--- src/rtl/otp_pad_engine.sv ---
// otp_pad_engine: LFSR one-time-pad stream engine with a burn-after-use pad store.
module otp_pad_engine #(
  parameter int                DATA_W    = 8,
  parameter int                PAD_DEPTH = 8,
  parameter int                LFSR_W    = 16,
  parameter logic [LFSR_W-1:0] LFSR_TAPS = 16'hB400,
  parameter logic [LFSR_W-1:0] SEED      = 16'hACE1,
  localparam int               IDX_W     = $clog2(PAD_DEPTH)
) (
  input  logic              clk,
  input  logic              rst_n,
  input  logic              zeroize,
  input  logic              in_valid,
  output logic              in_ready,
  input  logic              in_mode,
  input  logic [DATA_W-1:0] in_data,
  input  logic [IDX_W-1:0]  in_idx,
  output logic              out_valid,
  input  logic              out_ready,
  output logic [DATA_W-1:0] out_data,
  output logic [IDX_W-1:0]  out_idx,
  output logic              out_err,
  output logic [IDX_W:0]    pad_count,
  output logic              pad_full
);
  logic [DATA_W-1:0]    pad_mem [PAD_DEPTH];
  logic [PAD_DEPTH-1:0] live;
  logic [IDX_W-1:0]     wr_ptr;
  logic [LFSR_W-1:0]    lfsr;
  logic                 can_load, acc, enc, dec, hit;
  logic [DATA_W-1:0]    pad;
  assign can_load = !out_valid | out_ready;
  // encrypts stall on a live write slot; decrypts never do
  assign in_ready = rst_n & can_load & !zeroize & (in_mode | !live[wr_ptr]);
  assign acc      = in_valid & in_ready;
  assign enc      = acc & !in_mode;
  assign dec      = acc & in_mode;
  assign hit      = live[in_idx];
  assign pad      = lfsr[DATA_W-1:0];
  assign pad_full = pad_count == (IDX_W+1)'(PAD_DEPTH);
  always_ff @(posedge clk or negedge rst_n) begin
    if (!rst_n) begin
      out_valid <= 1'b0;
      out_data  <= '0;
      out_idx   <= '0;
      out_err   <= 1'b0;
      pad_count <= '0;
      wr_ptr    <= '0;
      lfsr      <= SEED;
      live      <= '0;
      for (int i = 0; i < PAD_DEPTH; i++) pad_mem[i] <= '0;
    end else if (zeroize) begin
      out_valid <= 1'b0;
      pad_count <= '0;
      wr_ptr    <= '0;
      lfsr      <= SEED;
      live      <= '0;
      for (int i = 0; i < PAD_DEPTH; i++) pad_mem[i] <= '0;
    end else begin
      out_valid <= acc ? 1'b1 : (out_ready ? 1'b0 : out_valid);
      if (enc) begin
        pad_mem[wr_ptr] <= pad;
        live[wr_ptr]    <= 1'b1;
        out_data        <= in_data ^ pad;
        out_idx         <= wr_ptr;
        out_err         <= 1'b0;
        wr_ptr          <= wr_ptr + IDX_W'(1);
        lfsr            <= (lfsr >> 1) ^ (lfsr[0] ? LFSR_TAPS : '0);
        pad_count       <= pad_count + (IDX_W+1)'(1);
      end
      if (dec) begin
        out_idx  <= in_idx;
        out_err  <= !hit;
        out_data <= hit ? in_data ^ pad_mem[in_idx] : '0;
        if (hit) begin
          live[in_idx]    <= 1'b0;
          pad_mem[in_idx] <= '0;
          pad_count       <= pad_count - (IDX_W+1)'(1);
        end
      end
    end
  end
endmodule

--- config.mk ---
export PLATFORM = ihp-sg13g2
export DESIGN_NAME = otp_pad_engine
export DESIGN_NICKNAME = d
export VERILOG_FILES = /design/src/rtl/otp_pad_engine.sv
export SDC_FILE = /design/constraint.sdc
export NUM_CORES = 1
export LEC_CHECK = 0
export BUFFER_PORTS_ARGS = -buffer_cell sg13g2_buf_4
export CORE_ASPECT_RATIO = 1.1
export CORE_MARGIN = 20
export CORE_UTILIZATION = 60
export CTS_CLUSTER_SIZE = 6
export DETAILED_ROUTE_END_ITERATION = 12
export GPL_TIMING_DRIVEN = 0
export MAX_ROUTING_LAYER = Metal4
export PLACE_DENSITY_LB_ADDON = 0.25
export SYNTH_ARGS = -nofsm -noshare
export SYNTH_HDL_FRONTEND = slang
export SYNTH_SLANG_ARGS = --single-unit
--- constraint.sdc ---
create_clock -name clk -period 1.8 [get_ports clk]
set_input_delay 0.09 -clock clk [delete_from_list [all_inputs] [get_ports clk]]
set_output_delay 0.09 -clock clk [all_outputs]
set_load 0.01 [all_outputs]
# [Word-level counts from Yosys, hierarchy flattened]
# Cells that the tools add are included.
[word_totals] elab_cells=105 out_inout_bits=19 inputBits=17 reg_bits=108
[op_classes] reduce_logical=13 n_addsub=3 magnitude_cmp=8 n_mux=45 n_eq_ne=1 n_bitwise=19
[op_table] op="2-to-1 mux 64 bit" n=5
[op_table] op="2-to-1 mux 8 bit" n=12
[op_table] op="AND 64 bit" n=1
[op_table] op="bitwise mux 64 bit" n=1
[op_table] op="NOT 64 bit" n=1
[op_table] op="demux 8 bit (select 3 bit)" n=2
[op_table] op="2-to-1 mux 16 bit" n=3
[op_table] op="binary-select mux 8 bit (select 3 bit)" n=1
[op_table] op="2-to-1 mux 4 bit" n=4
[op_table] op="bitwise XOR 15 x 16 -> 16 bit" n=1
[op_table] op="bitwise XOR 8 bit" n=2
[op_table] op="2-to-1 mux 3 bit" n=4
[op_table] op="2-to-1 mux 1 bit" n=9
[op_table] op="AND 8 bit" n=1
[op_table] op="greater-or-equal comparator 4 bit (second input constant)" n=2
[op_table] op="less-than comparator 3 x 4 -> 1 bit (second input constant)" n=2
[op_table] op="less-than comparator 4 x 1 -> 1 bit (second input constant)" n=2
[op_table] op="NOT 3 -> 4 bit" n=2
[op_table] op="NOT 8 bit" n=1
[op_table] op="bitwise OR 8 bit" n=1
[op_table] op="AND 1 bit" n=6
[op_table] op="binary-select mux 1 bit (select 3 bit)" n=2
[op_table] op="demux 1 bit (select 3 bit)" n=2
[op_table] op="greater-or-equal comparator 3 x 1 -> 1 bit (second input constant)" n=2
[op_table] op="11 further kinds" n=20

# [Depth between registers and ports, before layout]
# Gate-level depths: netlist of run 1.
[logic_depth] word_depth=13 mapped_depth=10 mapped_depth_nobuf=6

# [Worst setup path before layout of run 1]
# Ideal clock, no wire load.
[synth_timing] path_kind="register to register" start="register wr_ptr[0]" end="register pad_mem[44] (netlist name)" arrival_ps=1241 synth_period_minus_slack_ps=1362 required_ps=1679 setup_slack_ps=438 stages_incl_launch_ff=11 path_buffers=4 setup_ps=121 cell_sequence="dfrbpq_1 -> buf_8 -> mux2_1 -> a22oi_1 -> buf_2 -> and4_2 -> nand3_1 -> buf_4 -> buf_8 -> mux2_1 -> nor2b_1"
[synth_between] elab_chain_len=13 elab_cells_between_ends=21 cone_classes="2 x order compare; 10 x mux; 7 x bitwise; 2 x reduce/logical"
[synth_lines] element="start, declared" line_no="28" source="logic [IDX_W-1:0] wr_ptr;"
[synth_lines] element="start signal, assigned" line_no="67" source="wr_ptr <= wr_ptr + IDX_W'(1);"
[synth_lines] element="binary-select mux 1 bit (select 3 bit)" line_no="34" source="assign in_ready = rst_n & can_load & !zeroize & (in_mode | !live[wr_ptr]);"
[synth_lines] element="2-to-1 mux 1 bit (implied by the code)" line_no="34"
[synth_lines] element="zero test 1 bit" line_no="34"
[synth_lines] element="bitwise OR 1 bit" line_no="34"
[synth_lines] element="AND 1 bit" line_no="34"
[synth_lines] element="AND 1 bit" line_no="35" source="assign acc = in_valid & in_ready;"
[synth_lines] element="AND 1 bit" line_no="36" source="assign enc = acc & !in_mode;"
[synth_lines] element="2-to-1 mux 64 bit" line_no="61" source="if (enc) begin"
[synth_lines] element="2-to-1 mux 64 bit" line_no="52" source="end else if (zeroize) begin"
[synth_lines] element="AND 64 bit (no source line)"
[synth_lines] element="2-to-1 mux 64 bit" line_no="75" source="if (hit) begin"
[synth_lines] element="2-to-1 mux 64 bit (*)" line_no="71" source="if (dec) begin"
[synth_lines] element="2-to-1 mux 64 bit (*)" line_no="52"
[synth_lines] element="end signal, assigned by index" line_no="62" source="pad_mem[wr_ptr] <= pad;"
[synth_lines] element="end, declared" line_no="26" source="logic [DATA_W-1:0] pad_mem [PAD_DEPTH];"
# Mark *: on every way between the ends. The rest lies on a longest branch, timed or not. The select of a mux whose other input is x is not followed.
# A chain may end at the register's enable or synchronous reset.

# [Worst setup path after layout of run 1]
[layout_timing] start="register wr_ptr[1]" end="register pad_mem[7] (netlist name)"
# Same word-level chain as after synthesis.

==> reports/results.txt, run 1 <==
# rows -> 36
Crit Path Class -> flop to flop
Max-slew headroom -> 87.4%
TritonCTS clock tree -> built
Hpwl dp -> 17.9 mm
WL final -> 22.8 mm
Initial Utilization -> 61.5%
Drt drc -> 0
Pins over their slew limit -> 0
Crit-path cells -> buf_2 -> nor2b_1 -> buf_4 -> buf_4 -> a21oi_1 -> and4_1 -> buf_4 -> nand2_1 -> buf_4 -> buf_1 -> mux2_1 -> nor2_1
Number of detailed-route iterations in the first pass -> 5
Worst setup SP type -> flop
Max_cap viols -> 0
Die ar. -> 29700 µm²
Tapcells -> 0
Starting DRT DRC Count -> 337
Critical path's top delay family -> buffers and inverters
Core ar. -> 17100 µm²
Vias -> 4873
Syn_nets -> 604
Clock transition at path regs -> 0.04 ns
CTS H-tree depth -> 4
Post-DP Area -> 11500 µm²
Pleak -> 393 nW
Post-Syn Area -> 10500 µm²
Vias in the first global route -> 4776
Worst Path Buf+Inv -> 6
Most frequent cells in the layout -> dfrbpq_1, buf_1, a21oi_1, nand2_1
Max Freq -> 585 MHz
Share of the synthesized area in the top cell type -> 50.3%
GP Congestion -> 0.679
CP Data Required Time -> 2.02 ns
Maximum fanout along the worst path -> 8
Final Util -> 70.2%
Ranking of synthesized cells by area -> dfrbpq_1, mux2_1, a21oi_1
First-pass GRT wire length -> 34.6 mm
Part of the Yosys area used for sequential elements -> 50.3%
Period utilization -> 95.0%
WL/cell -> 32.0 µm
Detail Route Antenna Nets -> 0
Longest Clk Path Bufs -> 2
WL Metal4 -> 1.67 mm
Crit. End Element -> flop
Global route overflow -> 0
Fillers -> 788
Clk_skew -> 0.00781 ns
Largest net degree at the start of global routing -> 17
Worst min path class -> primary input to flop
Share of layout cells above drive strength 1 -> 15.0%
Min cycle time layout -> 1.71 ns
Worst-Margin Slew -> 0.317 ns
Die width -> 166 µm
Distinct cells, synth -> 35
Final instance area -> 12000 µm²
YS warnings -> 1
RSZ-0062 raised after global routing -> false
Failing checks -> max-fanout violations
PortBufs -> 33
GRT Overall Usage -> 14.7%
Synth Register Bits -> 108
Final Hold Vio Count -> 0
Status -> finished with violations
Power Dens Cells -> 415 nW/µm²
Area grow syn2layout -> 14.2%
# nets final -> 727
Final setup viols -> 0
Chip height -> 179 µm
Max VDD drop -> 6.17 mV
Total CTS buffers -> 17
Crit path largest cell delay -> 0.24 ns
Critical path arrival -> 1.93 ns
Antenna violations before repair -> 0
Synth Area per Inst -> 17.9 µm²
Ports -> 36
Pins over their fanout limit -> 1
Clk sink count -> 108
Final antenna diode count -> 0
CP max-delay cell -> buf_1
WL Metal2 -> 11.4 mm
Leading area contributor after synthesis -> dfrbpq_1
Hold WS -> 0.0346 ns
Leading cell type in the layout, fill and taps excluded -> dfrbpq_1
Drt via density -> 6.84
Cells after Synth -> 587
Metal3 Routed Length -> 9.74 mm
CP most frequent cell -> buf_4
Clock Root Buffer -> buf_4
Worst-skew pair later-pin latency -> 0.35 ns
final timing paths:
kind	startpoint	endpoint	slack, ns	depth (start not counted)
worst max-delay path	wr_ptr[1]$_DFFE_PN0P_	pad_mem[7]$_DFF_PN0_	0.09	12
min in group asynchronous	rst_n	live[4]$_DFF_PN0_	0.12	2
worst max register to register	wr_ptr[1]$_DFFE_PN0P_	pad_mem[7]$_DFF_PN0_	0.09	12
worst min register to register	lfsr[10]$_DFFE_PN1P_	lfsr[9]$_DFFE_PN0P_	0.28	1
worst min-delay path	in_data[7]	out_data[7]$_DFFE_PN0P_	0.03	4
max in group asynchronous	rst_n	pad_mem[26]$_DFF_PN0_	1.07	4
routing by layer:
layer   GRT usage [%]  up-vias  part of all wire (%)
Metal5              -        -                     0
Metal4          0.595        0                   7.3
Metal3           15.5      237                    43
Metal1              -     2337                     -
Metal2           27.8     2299                    50
cell type report:
cell class | instances | area [µm²] | area share [%]
plain buffers | 56 | 584 | 4.86
repair buffers | 104 | 1080 | 8.98
multi-input cells | 393 | 4480 | 37.3
clock buffers | 17 | 392 | 3.26
flip-flops and latches | 108 | 5290 | 44.0
clock inverters | 4 | 21.8 | 0.181
inverters | 30 | 165 | 1.37
Yosys cell counts, drive strengths merged:
cell type and instances:
nor3 2, nand4 4, or2 19, a221oi 3, nand2 58, nor2 34, and3 2, and4 2
mux2 52, xor2 14, buf 56, xnor2 9, and2 6, nor4 5, mux4 11, nand3b 2
inv 30, or3 2, nor2b 25, a22oi 11, nand3 33, a21oi 64, nand2b 3, o21ai 24
a21o 8, dfrbpq 108
logic make-up (layout without fill, tap and decap cells):
group	count (synthesis)	count (layout)	share of synthesized area (%)
buffers and inverters	86	211	7.12
AND/OR/NAND/NOR	197	197	16.3
flip-flops	108	108	50.3
AO/OA/AOI/OAI	110	110	10.2
XOR/XNOR	23	23	3.17
multiplexers	63	63	12.9
sequential cells by signal, summed over array words and instances (netlist names):
name	flops
out_idx	3
out_err	1
lfsr	16
live	8
pad_count	4
out_data	8
wr_ptr	3
pad_mem	64
out_valid	1
power breakdown:
group | internal (mW) | switching [mW] | total, mW
Combinational | 0.184 | 0.198 | 0.382
Sequential | 3.32 | 0.0240 | 3.35
Clock | 0.679 | 0.578 | 1.26
timing repair:
action | 4_1_cts | 5_1_grt
resized for setup | 10 | 10
pin swaps | 1 | 1
setup buffers | 2 | 2
hold buffers | 3 | 0
endpoints found under the setup margin | 51 | 43
hold endpoints to repair | 3 | 0
worst register-to-register path: stages, from the launching register on:
cell,delay (ns)
dfrbpq_1,0.17
buf_2,0.11
nor2b_1,0.14
buf_4,0.12
buf_4,0.12
a21oi_1,0.08
and4_1,0.11
buf_4,0.08
nand2_1,0.04
buf_4,0.09
buf_1,0.24
mux2_1,0.22
nor2_1,0.07
through the flow:
stage	power [mW]	cells	worst slack (ns)	setup TNS [ns]
after CTS	4.99	711	0.0135	0
after floorplan	3.56	587	0.438	0
final	4.99	712	0.0897	0
after global placement	3.73	620	-0.266	-14.94
after global routing	5.10	712	0.00258	0
after detailed placement	3.76	686	-0.605	-34.91
Power figures use the tool's default switching activity.
==> inputs of run 2 (changes only) <==
--- a/config.mk
+++ b/config.mk
@@ -6,7 +6,7 @@
 export NUM_CORES = 1
 export LEC_CHECK = 0
 export BUFFER_PORTS_ARGS = -buffer_cell sg13g2_buf_4
-export CORE_ASPECT_RATIO = 1.1
+export CORE_ASPECT_RATIO = 0.7
 export CORE_MARGIN = 20
 export CORE_UTILIZATION = 60
 export CTS_CLUSTER_SIZE = 6
==> run 2 against run 1 <==
The run still ends with max-fanout violations unresolved. Via count fell by 1.6%. Fmax fell by 0.89%. Power is 16% higher. Hold slack worse by 0.0067 ns. Highest routed layer unchanged.
==> reports/results.txt, run 2 (synthesis gave the netlist of run 1 again) <==
Initial Utilization -> 63.0% (was 61.5%)
Maximum fanout along the worst path -> 8 (unchanged)
Min cycle time layout -> 1.73 ns (was 1.71 ns)
Status -> finished with violations (unchanged)
# rows -> 28 (was 36)
HP Start -> in_data[5] (was in_data[7])
Vias in the first global route -> 4917 (was 4776)
Placed Instances -> 684 (was 686)
Highest routed metal layer -> Metal4 (unchanged)
TritonCTS clock tree -> built (unchanged)
Global route overflow -> 0 (unchanged)
Max reg flops -> 64 (unchanged)
Worst-Margin Slew -> 0.376 ns (was 0.317 ns)
Longest Clk Path Bufs -> 2 (unchanged)
Crit path largest cell delay -> 0.21 ns (was 0.24 ns)
Max_cap viols -> 0 (unchanged)
Power Dens Cells -> 469 nW/µm² (was 415 nW/µm²)
Most frequent cells in the layout -> dfrbpq_1, buf_1, a21oi_1, nand2_1, mux2_1 (was dfrbpq_1, buf_1, a21oi_1, nand2_1)
Largest net degree at the start of global routing -> 17 (unchanged)
Clk_skew -> 0.00698 ns (was 0.00781 ns)
WL final -> 23.7 mm (was 22.8 mm)
Final setup viols -> 0 (unchanged)
Detail Route Antenna Nets -> 0 (unchanged)
Crit. End Element -> flop (unchanged)
Metal3 Routed Length -> 11.2 mm (was 9.74 mm)
RSZ-0062 raised after global routing -> false (unchanged)
Pleak -> 364 nW (was 393 nW)
GRT Overall Usage -> 15.2% (was 14.7%)
Register area -> 5290 µm² (about the same)
Multi-input logic area -> 4480 µm² (unchanged)
Core ar. -> 16700 µm² (was 17100 µm²)
DP Worst Slack -> -0.863 ns (was -0.605 ns)
Antenna violations before repair -> 0 (unchanged)
Total CTS buffers -> 17 (unchanged)
# nets final -> 720 (was 727)
CP Data Required Time -> 1.96 ns (was 2.02 ns)
Chip height -> 151 µm (was 179 µm)
R2r setup slk -> 0.07 ns (was 0.09 ns)
Crit Path Class -> flop to flop (unchanged)
Worst min path class -> primary input to flop (unchanged)
Worst setup SP type -> flop (unchanged)
Clk sink count -> 108 (unchanged)
GP Congestion -> 0.587 (was 0.679)
R2r worst-path depth -> 11 (was 12)
Final Hold Vio Count -> 0 (unchanged)
Final setup margin -> 0.0744 ns (was 0.0897 ns)
WL Metal2 -> 11.3 mm (was 11.4 mm)
WL/cell -> 33.7 µm (was 32.0 µm)
WL Metal4 -> 1.32 mm (was 1.67 mm)
Final antenna diode count -> 0 (unchanged)
PortBufs -> 33 (unchanged)
CP max-delay cell -> buf_1 (unchanged)
Hold-fix buffers, CTS -> 0 (was 3)
Die ar. -> 29900 µm² (was 29700 µm²)
Critical path arrival -> 1.89 ns (was 1.93 ns)
Failing checks -> max-fanout violations (unchanged)
First-pass GRT wire length -> 36.0 mm (was 34.6 mm)
Drt drc -> 0 (unchanged)
Max-slew headroom -> 85.0% (was 87.4%)
Pins over their slew limit -> 0 (unchanged)
Hold WS -> 0.0279 ns (was 0.0346 ns)
Starting DRT DRC Count -> 350 (was 337)
Drt via density -> 6.80 (was 6.84)
Post-DP Area -> 11500 µm² (about the same)
Clock Root Buffer -> buf_8 (was buf_4)
R2R Path Start -> wr_ptr[0]$_DFFE_PN0P_ (was wr_ptr[1]$_DFFE_PN0P_)
Ports -> 36 (unchanged)
Biggest register -> pad_mem (unchanged)
Vias -> 4796 (was 4873)
Worst-skew pair later-pin latency -> 0.30 ns (was 0.35 ns)
Final instance area -> 12300 µm² (was 12000 µm²)
Period utilization -> 95.9% (was 95.0%)
Clock transition at path regs -> 0.03 ns (was 0.04 ns)
Hold path cells -> 3 (was 4)
Share of layout cells above drive strength 1 -> 14.6% (was 15.0%)
Pins over their fanout limit -> 1 (unchanged)
Number of detailed-route iterations in the first pass -> 5 (unchanged)
CTS H-tree depth -> 4 (unchanged)
Fillers -> 711 (was 788)
Max VDD drop -> 6.19 mV (was 6.17 mV)
Area grow syn2layout -> 16.7% (was 14.2%)
Final Util -> 73.5% (was 70.2%)
Hpwl dp -> 18.3 mm (was 17.9 mm)
Worst setup path startpoint -> wr_ptr[0]$_DFFE_PN0P_ (was wr_ptr[1]$_DFFE_PN0P_)
Largest regs -> pad_mem (64), lfsr (16) (unchanged)
Crit-path cells -> buf_8 -> mux2_1 -> a22oi_1 -> buf_2 -> and4_1 -> buf_4 -> buf_4 -> buf_2 -> buf_1 -> nand3_1 -> a21oi_1 (was buf_2 -> nor2b_1 -> buf_4 -> buf_4 -> a21oi_1 -> and4_1 -> buf_4 -> nand2_1 -> buf_4 -> buf_1 -> mux2_1 -> nor2_1)
Non-Filler Instances -> 705 (was 712)
Leading cell type in the layout, fill and taps excluded -> dfrbpq_1 (unchanged)
Max Freq -> 580 MHz (was 585 MHz)
Tapcells -> 0 (unchanged)
Die width -> 198 µm (was 166 µm)
-- run 2: final cells by class --
type                    count  area share [%]
flip-flops and latches    108            43.1
multi-input cells         393            36.5
repair buffers             97            8.02
clock buffers              17            6.10
plain buffers              56            4.76
inverters                  30            1.34
clock inverters             4           0.177
-- run 2: stage by stage --
stage	setup TNS (ns)	total power, mW
after global placement	-17.00	3.73
after CTS	0	5.77
after global routing	0	5.89
final	0	5.76
after detailed placement	-51.78	3.76
after floorplan	0	3.56
-- run 2: repair_timing --
action,in CTS,in global routing
pin swaps,1,1
setup buffers,1,0
hold endpoints to repair,0,0
setup endpoints to repair,81,41
gates resized for setup,6,9
-- run 2: worst max-delay path: cells and delay by family, from the launching register on --
kind	cells	cell delay, ns
buffers and inverters	6	0.77
AND/OR/NAND/NOR	2	0.28
flip-flops	1	0.19
AO/OA/AOI/OAI	2	0.19
multiplexers	1	0.16
-- run 2: per-layer routing --
| layer | up-vias | track usage [%] |
|---|---|---|
| Metal1 | 2318 | - |
| Metal2 | 2264 | 25.6 |
| Metal3 | 214 | 18.3 |
| Metal4 | 0 | 0.790 |
| Metal5 | - | - |
-- run 2: final timing paths --
path	end
worst max-delay path	pad_mem[36]$_DFF_PN0_
worst min-delay path	out_data[5]$_DFFE_PN0P_
worst max register to register	pad_mem[36]$_DFF_PN0_
worst min register to register	lfsr[7]$_DFFE_PN1P_
max in group asynchronous	live[2]$_DFF_PN0_
min in group asynchronous	out_valid$_DFFE_PN0P_
-- run 2: power breakdown --
part	internal (mW)	total, mW	switching, mW
logic	0.179	0.385	0.206
clock network	1.34	2.02	0.684
registers	3.33	3.36	0.0257
==> inputs of run 3 (changes only) <==
--- a/config.mk
+++ b/config.mk
@@ -6,9 +6,11 @@
 export NUM_CORES = 1
 export LEC_CHECK = 0
 export BUFFER_PORTS_ARGS = -buffer_cell sg13g2_buf_4
+export CELL_PAD_IN_SITES_DETAIL_PLACEMENT = 1
+export CELL_PAD_IN_SITES_GLOBAL_PLACEMENT = 1
 export CORE_ASPECT_RATIO = 0.7
 export CORE_MARGIN = 20
-export CORE_UTILIZATION = 60
+export CORE_UTILIZATION = 50
 export CTS_CLUSTER_SIZE = 6
 export DETAILED_ROUTE_END_ITERATION = 12
 export GPL_TIMING_DRIVEN = 0
==> run 3 against run 2 <==
The run still ends with max-fanout violations unresolved. Largest power group unchanged. Critical path type unchanged. Count of clock-buffer cells in the layout stayed put. Sequential power is essentially flat. Die area rose by 15%. Largest cell class unchanged.
==> reports/results.txt, run 3 (synthesis gave the netlist of run 1 again) <==
GRT Overall Usage -> 14.5% (was 15.2%)
Hold-fix buffers, CTS -> 0 (unchanged)
TritonCTS clock tree -> built (unchanged)
Chip height -> 161 µm (was 151 µm)
Final antenna diode count -> 0 (unchanged)
Hpwl dp -> 20.4 mm (was 18.3 mm)
WL/cell -> 37.3 µm (was 33.7 µm)
Comb power frac -> 6.9% (was 6.7%)
Die width -> 213 µm (was 198 µm)
Post-DP Area -> 11500 µm² (about the same)
Largest regs -> pad_mem (64), lfsr (16) (unchanged)
Final setup margin -> 0.0746 ns (was 0.0744 ns)
Sw frac -> 16.2% (was 15.9%)
Max VDD drop -> 8.99 mV (was 6.19 mV)
Number of detailed-route iterations in the first pass -> 4 (was 5)
Vias -> 4773 (was 4796)
Most frequent cells in the layout -> dfrbpq_1, buf_1, a21oi_1, nand2_1, mux2_1 (unchanged)
Initial Utilization -> 52.0% (was 63.0%)
Drt drc -> 0 (unchanged)
Seq pwr share -> 58.0% (was 58.2%)
Max_cap viols -> 0 (unchanged)
Ports -> 36 (unchanged)
Hold WS -> 0.0312 ns (was 0.0279 ns)
Vias in the first global route -> 5077 (was 4917)
Tapcells -> 0 (unchanged)
Final setup viols -> 0 (unchanged)
Internal power -> 4.85 mW (about the same)
Pins over their fanout limit -> 1 (unchanged)
Total CTS buffers -> 17 (unchanged)
Worst-skew pair later-pin latency -> 0.30 ns (about the same)
Clock Root Buffer -> buf_8 (unchanged)
Fillers -> 1273 (was 711)
Antenna violations before repair -> 0 (unchanged)
Worst-Margin Slew -> 0.350 ns (was 0.376 ns)
Final instance area -> 12300 µm² (about the same)
Largest net degree at the start of global routing -> 17 (unchanged)
R2r worst-path depth -> 12 (was 11)
Clk sink count -> 108 (unchanged)
Core ar. -> 20200 µm² (was 16700 µm²)
Global route overflow -> 0 (unchanged)
Crit. End Element -> flop (unchanged)
Maximum fanout along the worst path -> 8 (unchanged)
Multi-input logic area -> 4480 µm² (unchanged)
Pins over their slew limit -> 0 (unchanged)
Failing checks -> max-fanout violations (unchanged)
Crit Path Class -> flop to flop (unchanged)
Register area -> 5290 µm² (unchanged)
CP Data Required Time -> 1.97 ns (was 1.96 ns)
Hold path cells -> 3 (unchanged)
CTS H-tree depth -> 4 (unchanged)
Biggest register -> pad_mem (unchanged)
Status -> finished with violations (unchanged)
Share of layout cells above drive strength 1 -> 14.9% (was 14.6%)
Clock transition at path regs -> 0.03 ns (about the same)
Leading cell type in the layout, fill and taps excluded -> dfrbpq_1 (unchanged)
Worst setup SP type -> flop (unchanged)
Die ar. -> 34400 µm² (was 29900 µm²)
Period utilization -> 95.9% (about the same)
# nets final -> 726 (was 720)
DP Worst Slack -> -0.586 ns (was -0.863 ns)
Detail Route Antenna Nets -> 0 (unchanged)
First-pass GRT wire length -> 39.8 mm (was 36.0 mm)
Max reg flops -> 64 (unchanged)
Power Dens Cells -> 469 nW/µm² (about the same)
Worst min path class -> primary input to flop (unchanged)
Pleak -> 502 nW (was 364 nW)
Switching pwr -> 0.934 mW (was 0.915 mW)
Min cycle time layout -> 1.73 ns (about the same)
Longest Clk Path Bufs -> 2 (unchanged)
Clk_skew -> 0.00448 ns (was 0.00698 ns)
Clock power frac -> 35.1% (about the same)
WL final -> 26.5 mm (was 23.7 mm)
Area grow syn2layout -> 17.3% (was 16.7%)
GP Congestion -> 0.571 (was 0.587)
# rows -> 31 (was 28)
Drt via density -> 6.71 (was 6.80)
Critical path arrival -> 1.90 ns (was 1.89 ns)
RSZ-0062 raised after global routing -> false (unchanged)
Final Hold Vio Count -> 0 (unchanged)
Max Freq -> 580 MHz (about the same)
Starting DRT DRC Count -> 239 (was 350)
PortBufs -> 33 (unchanged)
Final Util -> 60.9% (was 73.5%)
Max-slew headroom -> 86.0% (was 85.0%)
## run 3: final timing paths
check                      slack, ns                  start                      end
min                             0.03             in_data[4]  out_data[4]$_DFFE_PN0P_
max in group asynchronous       0.84                  rst_n    pad_mem[47]$_DFF_PN0_
max                             0.07  wr_ptr[0]$_DFFE_PN0P_    pad_mem[39]$_DFF_PN0_
min reg2reg                     0.29   lfsr[10]$_DFFE_PN1P_      lfsr[9]$_DFFE_PN0P_
max reg2reg                     0.07  wr_ptr[0]$_DFFE_PN0P_    pad_mem[39]$_DFF_PN0_
min in group asynchronous       0.17                  rst_n   pad_count[2]$_DFF_PN0_
## run 3: final cells by class
| class | instances | share of cell area (%) |
|---|---|---|
| Sequential cell | 108 | 42.9 |
| Multi-Input combinational cell | 393 | 36.3 |
| Timing Repair Buffer | 103 | 8.47 |
| Clock buffer | 17 | 6.07 |
| Buffer | 56 | 4.73 |
| Inverter | 30 | 1.34 |
| Clock inverter | 4 | 0.176 |
## run 3: power by group through the flow
| stage | clock network [mW] | registers, mW | logic, mW |
|---|---|---|---|
| after global placement | 0 | 3.39 | 0.348 |
| after global routing | 2.12 | 3.36 | 0.426 |
| after floorplan | 0 | 3.39 | 0.169 |
| after detailed placement | 0 | 3.39 | 0.391 |
| final | 2.03 | 3.36 | 0.396 |
| after CTS | 2.05 | 3.36 | 0.394 |
## run 3: stage by stage
stage | power [mW] | cells | setup TNS, ns
finish | 5.78 | 711 | 0
global route | 5.91 | 711 | 0
CTS | 5.80 | 706 | 0
detailed placement | 3.78 | 685 | -31.28
global placement | 3.73 | 620 | -18.49
floorplan | 3.56 | 587 | 0
## run 3: worst max-delay path, cell delays in order (launching register included)
cell	delay, ns
dfrbpq_1	0.19
buf_8	0.09
mux2_1	0.15
a22oi_1	0.08
buf_2	0.12
and4_1	0.15
buf_4	0.10
buf_4	0.13
nand2_2	0.11
buf_4	0.11
buf_1	0.16
or2_1	0.14
a21oi_1	0.06
## run 3: layer usage
layer / wire length [µm] / vias up / share of wire, % / global-route usage [%]
Metal1: - / 2336 / - / -
Metal2: 13200 / 2309 / 50 / 24.8
Metal3: 12600 / 128 / 47 / 17.6
Metal4: 764 / 0 / 2.9 / 0.168
Metal5: 0 / - / 0 / -
## run 3: timing repair
item	in CTS	in global routing
setup buffers	0	5
resized for setup	8	12
setup endpoints to repair	55	52
pin swaps	0	3
